--- src/rtl/sha256_pkg.sv ---
// SHA-256 constants, FSM state encoding and the round helper functions.
// SHA256_DOUBLE_HASH_EN adds the S_DBL_LOAD state used by the double-hash path.
package sha256_pkg;

   localparam logic [255:0] SHA_IV =
      256'h6a09e667bb67ae853c6ef372a54ff53a510e527f9b05688c1f83d9ab5be0cd19;

   localparam logic [31:0] SHA_K [64] = '{
      32'h428a2f98, 32'h71374491, 32'hb5c0fbcf, 32'he9b5dba5, 32'h3956c25b, 32'h59f111f1, 32'h923f82a4, 32'hab1c5ed5,
      32'hd807aa98, 32'h12835b01, 32'h243185be, 32'h550c7dc3, 32'h72be5d74, 32'h80deb1fe, 32'h9bdc06a7, 32'hc19bf174,
      32'he49b69c1, 32'hefbe4786, 32'h0fc19dc6, 32'h240ca1cc, 32'h2de92c6f, 32'h4a7484aa, 32'h5cb0a9dc, 32'h76f988da,
      32'h983e5152, 32'ha831c66d, 32'hb00327c8, 32'hbf597fc7, 32'hc6e00bf3, 32'hd5a79147, 32'h06ca6351, 32'h14292967,
      32'h27b70a85, 32'h2e1b2138, 32'h4d2c6dfc, 32'h53380d13, 32'h650a7354, 32'h766a0abb, 32'h81c2c92e, 32'h92722c85,
      32'ha2bfe8a1, 32'ha81a664b, 32'hc24b8b70, 32'hc76c51a3, 32'hd192e819, 32'hd6990624, 32'hf40e3585, 32'h106aa070,
      32'h19a4c116, 32'h1e376c08, 32'h2748774c, 32'h34b0bcb5, 32'h391c0cb3, 32'h4ed8aa4a, 32'h5b9cca4f, 32'h682e6ff3,
      32'h748f82ee, 32'h78a5636f, 32'h84c87814, 32'h8cc70208, 32'h90befffa, 32'ha4506ceb, 32'hbef9a3f7, 32'hc67178f2
   };

   typedef enum logic [2:0] {
      S_IDLE     = 3'd0,
      S_ROUND    = 3'd1,
      S_FINAL    = 3'd2,
`ifdef SHA256_DOUBLE_HASH_EN
      S_DBL_LOAD = 3'd3,
`endif
      S_DONE     = 3'd4
   } sha_state_e;

   function automatic logic [31:0] rotr(input logic [31:0] x, input int n);
      return (x >> n) | (x << (32 - n));
   endfunction

   function automatic logic [31:0] big_sigma0(input logic [31:0] x);
      return rotr(x, 2) ^ rotr(x, 13) ^ rotr(x, 22);
   endfunction

   function automatic logic [31:0] big_sigma1(input logic [31:0] x);
      return rotr(x, 6) ^ rotr(x, 11) ^ rotr(x, 25);
   endfunction

   function automatic logic [31:0] small_sigma0(input logic [31:0] x);
      return rotr(x, 7) ^ rotr(x, 18) ^ (x >> 3);
   endfunction

   function automatic logic [31:0] small_sigma1(input logic [31:0] x);
      return rotr(x, 17) ^ rotr(x, 19) ^ (x >> 10);
   endfunction

   function automatic logic [31:0] ch(input logic [31:0] e, input logic [31:0] f, input logic [31:0] g);
      return (e & f) ^ (~e & g);
   endfunction

   function automatic logic [31:0] maj(input logic [31:0] a, input logic [31:0] b, input logic [31:0] c);
      return (a & b) ^ (a & c) ^ (b & c);
   endfunction

endpackage

--- src/rtl/sha256_round.sv ---
// One combinational SHA-256 round: working variables a..h packed with a in [255:224].
module sha256_round
   import sha256_pkg::*;
(
   input  logic [255:0] cur,
   input  logic [31:0]  wt,
   input  logic [31:0]  kt,
   output logic [255:0] nxt
);

   logic [31:0] a, b, c, d, e, f, g, h, t1, t2;

   assign {a, b, c, d, e, f, g, h} = cur;
   assign t1  = h + big_sigma1(e) + ch(e, f, g) + kt + wt;
   assign t2  = big_sigma0(a) + maj(a, b, c);
   assign nxt = {t1 + t2, a, b, c, d + t1, e, f, g};

endmodule

--- src/rtl/sha256_stream.sv ---
// Multi-block SHA-256 engine, ROUNDS_PER_CYCLE rounds per clock, chained state.
// Defining SHA256_DOUBLE_HASH_EN compiles in the in_double / DBL_LOAD path.
module sha256_stream
   import sha256_pkg::*;
#(
   parameter int ROUNDS_PER_CYCLE = 1
) (
   input  logic         clk,
   input  logic         reset_n,
   input  logic         in_valid,
   output logic         in_ready,
   input  logic [511:0] in_block,
   input  logic         in_first,
   input  logic         in_last,
   input  logic         in_double,
   output logic         out_valid,
   input  logic         out_ready,
   output logic [255:0] out_digest,
   output logic [2:0]   dbg_state
);

   localparam int R = ROUNDS_PER_CYCLE;
   localparam logic [5:0] LAST_CNT = 6'(64 - R);
   localparam logic [5:0] CNT_STEP = 6'(R);

   // Handshakes: a transfer happens on a rising edge where valid and ready are both 1;
   // valid never waits on ready, and a producer holds its data until the transfer.
   sha_state_e   state_q, state_d;
   logic         in_ready_q, accept, last_q;
   logic [5:0]   cnt_q;
   logic [255:0] work_q, chain_q, digest_q, sum;
   logic [511:0] load_blk;
   logic [31:0]  w_q   [16];
   logic [31:0]  w_ext [16 + R];
   logic [255:0] rnd_st [R + 1];

   assign accept     = in_valid & in_ready_q;
   assign in_ready   = in_ready_q;
   assign out_valid  = (state_q == S_DONE);
   assign out_digest = digest_q;
   assign dbg_state  = state_q;

`ifdef SHA256_DOUBLE_HASH_EN
   logic dbl_q;
   assign load_blk = (state_q == S_DBL_LOAD) ? {chain_q, 1'b1, 191'b0, 64'd256} : in_block;
`else
   logic unused_double;
   assign unused_double = in_double;
   assign load_blk      = in_block;
`endif

   always_ff @(posedge clk or negedge reset_n) begin
      if (!reset_n) begin
         state_q    <= S_IDLE;
         in_ready_q <= 1'b0;
      end else begin
         state_q    <= state_d;
         in_ready_q <= (state_d == S_IDLE);
      end
   end

   always_comb begin
      state_d = state_q;
      case (state_q)
         S_IDLE:  if (accept) state_d = S_ROUND;
         S_ROUND: if (cnt_q == LAST_CNT) state_d = S_FINAL;
         S_FINAL: begin
            state_d = last_q ? S_DONE : S_IDLE;
`ifdef SHA256_DOUBLE_HASH_EN
            if (last_q && dbl_q) state_d = S_DBL_LOAD;
`endif
         end
`ifdef SHA256_DOUBLE_HASH_EN
         S_DBL_LOAD: state_d = S_ROUND;
`endif
         S_DONE:  if (out_ready) state_d = S_IDLE;
         default: state_d = S_IDLE;
      endcase
   end

   // Sliding 16-word window: W[t..t+15] plus the R words that follow it.
   always_comb begin
      for (int i = 0; i < 16; i++) w_ext[i] = w_q[i];
      for (int i = 0; i < R; i++)
         w_ext[16 + i] = small_sigma1(w_ext[14 + i]) + w_ext[9 + i]
                       + small_sigma0(w_ext[1 + i]) + w_ext[i];
   end

   always_comb begin
      sum = '0;
      for (int i = 0; i < 8; i++)
         sum[255 - 32*i -: 32] = chain_q[255 - 32*i -: 32] + work_q[255 - 32*i -: 32];
   end

   assign rnd_st[0] = work_q;
   for (genvar r = 0; r < R; r++) begin : g_round
      sha256_round u_round (
         .cur (rnd_st[r]),
         .wt  (w_q[r]),
         .kt  (SHA_K[cnt_q + 6'(r)]),
         .nxt (rnd_st[r + 1])
      );
   end

   always_ff @(posedge clk or negedge reset_n) begin
      if (!reset_n) begin
         chain_q  <= SHA_IV;
         work_q   <= '0;
         digest_q <= '0;
         cnt_q    <= '0;
         last_q   <= 1'b0;
`ifdef SHA256_DOUBLE_HASH_EN
         dbl_q    <= 1'b0;
`endif
         for (int i = 0; i < 16; i++) w_q[i] <= '0;
      end else begin
         case (state_q)
            S_IDLE: if (accept) begin
               for (int i = 0; i < 16; i++) w_q[i] <= load_blk[511 - 32*i -: 32];
               // chain_q doubles as the feed-forward base, so a fresh message reloads it
               work_q <= in_first ? SHA_IV : chain_q;
               if (in_first) chain_q <= SHA_IV;
               last_q <= in_last;
               cnt_q  <= '0;
`ifdef SHA256_DOUBLE_HASH_EN
               dbl_q  <= in_double;
`endif
            end
            S_ROUND: begin
               work_q <= rnd_st[R];
               for (int i = 0; i < 16; i++) w_q[i] <= w_ext[i + R];
               cnt_q  <= cnt_q + CNT_STEP;
            end
            S_FINAL: begin
               chain_q <= sum;
               if (state_d == S_DONE) digest_q <= sum;
            end
`ifdef SHA256_DOUBLE_HASH_EN
            S_DBL_LOAD: begin
               for (int i = 0; i < 16; i++) w_q[i] <= load_blk[511 - 32*i -: 32];
               work_q  <= SHA_IV;
               chain_q <= SHA_IV;
               dbl_q   <= 1'b0;
               cnt_q   <= '0;
            end
`endif
            default: ;
         endcase
      end
   end

endmodule

--- config.mk ---
export PLATFORM = ihp-sg13g2
export DESIGN_NAME = sha256_stream
export DESIGN_NICKNAME = d
export VERILOG_FILES = /design/src/rtl/sha256_pkg.sv /design/src/rtl/sha256_round.sv /design/src/rtl/sha256_stream.sv
export SDC_FILE = /design/constraint.sdc
export NUM_CORES = 2
export LEC_CHECK = 0
export BUFFER_PORTS_ARGS = -buffer_cell sg13g2_buf_2
export CORE_MARGIN = 20
export CORE_UTILIZATION = 50
export CTS_BUF_LIST = sg13g2_buf_4 sg13g2_buf_8
export DETAILED_ROUTE_END_ITERATION = 10
export HOLD_SLACK_MARGIN = 0.03
export PLACE_DENSITY = 0.78
export SLEW_MARGIN = 20
export SYNTH_ARGS = -nofsm -noshare
export SYNTH_HDL_FRONTEND = slang
export SYNTH_SLANG_ARGS = --single-unit
--- constraint.sdc ---
create_clock -name clk -period 10.3 [get_ports clk]
set_input_delay 1.545 -clock clk [delete_from_list [all_inputs] [get_ports clk]]
set_output_delay 1.545 -clock clk [all_outputs]
set_load 0.02 [all_outputs]
After elaboration in Yosys (flattened, before gate mapping)
Memory sizes are Yosys's and may differ from the RTL's.
Index checks and enable logic that the tools add are counted.
Word-level totals
  register bits after elaboration: 1291
  ROM bits: 2048
  bits of input ports: 519
  output and inout port bits: 261
  logic and storage cells: 102
  memories kept: 1
Memories
  (no name shown): depth 64, bits a word 32, read ports 1, clocked after Yosys merged registers in 0, write ports 0, line sha256_stream.sv:100  | .kt (SHA_K[cnt_q + 6'(r)]),
Cells by class
  add/subtract/negate cells: 19
  magnitude comparators: 1
  equal/unequal tests: 6
  multiplexer cells: 15
  bitwise gates (word level): 29
  reduce and logical (&&, ||, !) cells: 8
Operators with widths (count)
  $pmux 256 s2: 2
  $pmux 512 s2: 1
  $add 32x32->32: 18
  $mux 256: 2
  $mux 512: 1
  $xor 32x32->32: 9
  $and 32x32->32: 5
  $mux 32: 2
  $not 32->32: 1
  $or 10x32->32: 1
  $or 13x32->32: 1
  $or 14x32->32: 1
  $or 15x32->32: 1
  $or 19x32->32: 1
  $or 21x32->32: 1
  $or 25x32->32: 1
  $or 26x32->32: 1
  $or 30x32->32: 1
  $or 7x32->32: 1
  $xor 32x22->32: 1
  $xor 32x29->32: 1
  $mux 3: 4
  $pmux 3 s4: 1
  $pmux 6 s2: 1
  other kinds (13): 19

Logic depth before layout (Yosys ltp)
  word-level depth: 9
  mapped depth: 52
  depth with buffers taken out: 32

By module
From an unflattened synthesis, not the netlist that was laid out.
Unflattened totals
  cells, all modules: 12948
  area, all modules: 172337.2 um^2
Modules (own cells, without submodules)
  sha256_stream: times used 1, cells an instance 10452, area each 146455.9 um^2, sequential area each 63244.5 um^2
  sha256_round: times used 1, cells an instance 2496, area each 25881.3 um^2, sequential area each 0.0 um^2

Least setup slack after synthesis
No wires, ideal clock.
  path kind: register to register
  start point: register work_q[121]
  end point: register work_q[254]
  setup time: 139 ps
  data arrival time: 5391 ps
  data required time: 10161 ps
  slack: 4770 ps
  stages on the path, launching flop included: 50
  path buffers: 17
  clock period less this slack: 5530 ps
  cell sequence: dfrbpq_1 > buf_16 > xnor2_1 > mux2_1 > a221oi_1 > buf_4 > or3_1 > buf_1 > and2_1 > buf_1 > a21o_1 > buf_4 > nand3_1 > buf_4 > a21o_1 > buf_4 > a221oi_1 > buf_4 > (+14 left out) > buf_4 > nand3_1 > a22oi_1 > buf_8 > a21o_2 > nand4_1 > buf_2 > a221oi_1 > nor3_2 > buf_8 > nor4_1 > nor4_2 > buf_8 > a21oi_2 > nand2_2 > a221oi_1 > xnor2_1 > a221oi_1
On the way
  cells in the longest elaborated chain, start to end: 9
  elaborated cells between the ends (all ways): 15
  those cells by class: add/sub: 5; mux: 1; bitwise: 9
Ends and longest elaborated chain
  from (decl): line sha256_stream.sv:31  | logic [255:0] work_q, chain_q, digest_q, sum;
  from (signal assigned): line sha256_stream.sv:121  | work_q <= in_first ? SHA_IV : chain_q;
  from (signal assigned): line sha256_stream.sv:130  | work_q <= rnd_st[R];
  $or 21x32->32 / $or 26x32->32 (equally long branches): line sha256_pkg.sv:30  | return (x >> n) | (x << (32 - n));
  $xor 32x32->32 (2 in series): line sha256_pkg.sv:38  | return rotr(x, 6) ^ rotr(x, 11) ^ rotr(x, 25);
  $add 32x32->32: line sha256_round.sv:14  | assign t1 = h + big_sigma1(e) + ch(e, f, g) + kt + wt;
  $add 32x32->32 * (3 in series): line sha256_round.sv:14
  $add 32x32->32 *: line sha256_round.sv:16  | assign nxt = {t1 + t2, a, b, c, d + t1, e, f, g};
  $pmux 256 s2 *: line sha256_stream.sv:117  | case (state_q)
Mark *: on every way between the ends. The rest lies on a longest branch, timed or not.
A chain may end at the register's enable or synchronous reset.

Final worst setup path
  start point: register cnt_q[3]
  end point: register work_q[254]
On the way
  cells in the longest elaborated chain, start to end: 8
Ends and longest elaborated chain
  from (decl): line sha256_stream.sv:30  | logic [5:0] cnt_q;
  from (signal assigned): line sha256_stream.sv:132  | cnt_q <= cnt_q + CNT_STEP;
  $not 6->7 (implied by the code): line sha256_stream.sv:100
  $mem_v2 64x32
  $mux 32 (implied by the code) (2 in series): line sha256_stream.sv:100
  $add 32x32->32 (2 in series): line sha256_round.sv:14
  $add 32x32->32: line sha256_round.sv:16
  $pmux 256 s2: line sha256_stream.sv:117
No other way between the ends. The select of a mux whose other input is x is not followed.

==> impl_metrics.json <==
{
  "grt_pass1_wl_mm": 653,
  "min_from": "out_digest[84]",
  "critPathKind": "reg2reg",
  "die_h_um": 616,
  "fin_nets": 13221,
  "min_path_type": "reg2reg",
  "metal2Wirelength_mm": 198,
  "overflow": 0,
  "drt_first_pass_iters": 6,
  "grt_max_degree": 17,
  "drv_fanout": 1,
  "syn_area_mm2": 0.166,
  "antenna_found_initial": 5,
  "critPathMaxStageDelay_ns": 0.59,
  "clk_pin_slew_ns": 0.04,
  "yosysSeqAreaShare": 0.381,
  "tritoncts": "built",
  "violations": "max-fanout violations",
  "h-tree-depth": 5,
  "io_buffers": 778,
  "dieArea_mm2": 0.380,
  "totalWireLength_mm": 454,
  "drt_iter0_markers": 7959,
  "end_kind": "flip-flop",
  "rsz0062_at_grt": "no",
  "metal4WireLength_mm": 45.4,
  "clk_latency_ns": 0.55,
  "startpoint_type": "flip-flop",
  "required_ns": 10.67,
  "place_congestion": 0.648,
  "syn-num-nets": 12737,
  "netlist_top_cells_count": "o21ai_1, buf_1, nand2_1, dfrbpq_1, a21oi_1",
  "yosys_warnings": 1,
  "grt_pass1_vias": 83801,
  "slew_headroom": 0.653,
  "clockBufferDepth": 4,
  "place_hpwl_mm": 374,
  "synth_top_area_cell": "dfrbpq_1",
  "min_period_ns": 8.16,
  "wl_metal3_mm": 205,
  "post_cts_resized": 0,
  "hold_ws_ns": 0.281,
  "cp_max_fo": 8,
  "cts_buffers": 212,
  "finalSetupViolCount": 0,
  "rows": 151,
  "yosys.cell_count.top_type": "o21ai_1",
  "maxSlewViolCount": 0,
  "cap_violations": 0,
  "worst_slew_pin_slew_ns": 0.871,
  "crit_top_cell": "buf_1",
  "worstSetupStartpoint": "cnt_q[3]",
  "tap_cells": 0,
  "cts_sinks": 1291,
  "r2r-end": "work_q[254]",
  "vias": 89703,
  "ys_top_cells_by_area": "dfrbpq_1, o21ai_1, xnor2_1",
  "drtAntennaViolNets": 0,
  "ys_ff_latch": 1291,
  "avgSynthCellArea_um2": 13.6,
  "timing.final.crit_share": 0.792,
  "critical_path_arrival_ns": 8.53,
  "cts_root_buf": "buf_8",
  "synth_top_area_frac": 0.381,
  "setup_tns_ns": 0,
  "clock.fmax_ghz": 0.123,
  "crit_end": "work_q[254]",
  "post_drt_via_cell_ratio": 7.06,
  "ios": 780,
  "routedWlPerCell_um": 35.7,
  "start_util": 0.505,
  "syn-instance-count": 12218,
  "cts_hold_buf": 0,
  "dieWidth_um": 616,
  "fin_util": 0.528,
  "drc_errors": 0,
  "status": "complete, but fails checks",
  "final_hold_viol_count": 0,
  "grt_usage": 0.147,
  "core-area_mm2": 0.329,
  "timing.rr.start": "cnt_q[3]",
  "synth_ff_type": "dfrbpq_1",
  "synthDistinctLibCells": 39,
  "clock_skew_ns": 0.0552,
  "drive_gt1_frac": 0.0814,
  "worst-r2r-setup-slack_ns": 2.14,
  "cp_slowest_cell": "nor4_1",
  "maxUsedRoutingLayer": "Metal5",
  "area_growth_pct": 4.44,
  "reg2reg_depth": 38,
  "cts_setup_buffers": 0
}
-- how the worst min path moves through the flow --
stage	to	slack [ns]	cells after the start
floorplan	w_ext[100]	0.26	2
global placement	w_ext[390]	0.27	2
detailed placement	w_ext[470]	0.27	2
CTS	w_ext[470]	0.28	2
global route	w_ext[216]	0.30	2
finish	out_digest[84]	0.28	2
-- sequential cells by signal, indices dropped and copies added, names as in the netlist --
name        flops
w_ext         512
chain_q       256
out_digest    256
work_q        256
cnt_q           6
dbg_state       3
in_ready        1
last_q          1
-- cells in the final DEF, fill, tap and decap left out, types with 88 or more instances in the layout --
master,Yosys,routed
nor2b_1,142,142
xnor2_1,1014,1014
or3_1,88,88
a221oi_1,181,181
buf_8,32,217
nand2b_1,176,176
o21ai_1,1749,1749
nor2_1,707,707
a22oi_1,287,287
a21oi_1,1222,1222
nor3_1,230,230
and2_1,608,608
buf_2,103,780
buf_1,1460,1138
or2_1,96,96
a21o_1,254,254
dfrbpq_1,1291,1291
nand3_1,128,128
xor2_1,249,249
nand2_1,1380,1380
inv_1,446,447
-- stage by stage --
| step | std cells | setup WS [ns] | area, um2 |
|---|---|---|---|
| after detailed placement | 12488 | 2.43 | 168000 |
| after global routing | 12711 | 1.55 | 174000 |
| after CTS | 12709 | 2.39 | 174000 |
| after global placement | 12488 | 2.73 | 168000 |
| final | 12711 | 2.14 | 174000 |
| after floorplan | 12218 | 4.77 | 166000 |
-- metal layers --
layer,track usage,up-vias
Metal4,0.0201,293
Metal3,0.241,5443
Metal2,0.334,41491
Metal1,-,42476
Metal5,0.00412,-
-- critical path: cells and delay by family, from the launching register on --
family	cells	cell delay, ns
AOI/OAI and AO/OA	15	3.05
and+or+nand+nor	13	2.91
buffers and inverters	7	1.40
xor gates and xnor gates	3	0.41
DFF	1	0.22
-- area by class of cell --
cell class	instances	area, um2
multi-input combinational	8830	87300
clock inverter	4	27.2
timing repair buffer	1918	15300
fill	18593	155000
clock buffer	217	5120
inverter	449	2460
antenna	2	10.9
sequential	1291	63200
-- kinds of logic after synthesis --
| group | share of synthesized area |
|---|---|
| buf+inv | 0.0937 |
| simple gates | 0.192 |
| compound gates | 0.217 |
| xor+xnor | 0.110 |
| mux | 0.00622 |
| flops | 0.381 |
Power is left out: the tool's default activity adds up to more than one toggle a clock period on the data nets, which glitch-free logic cannot reach.
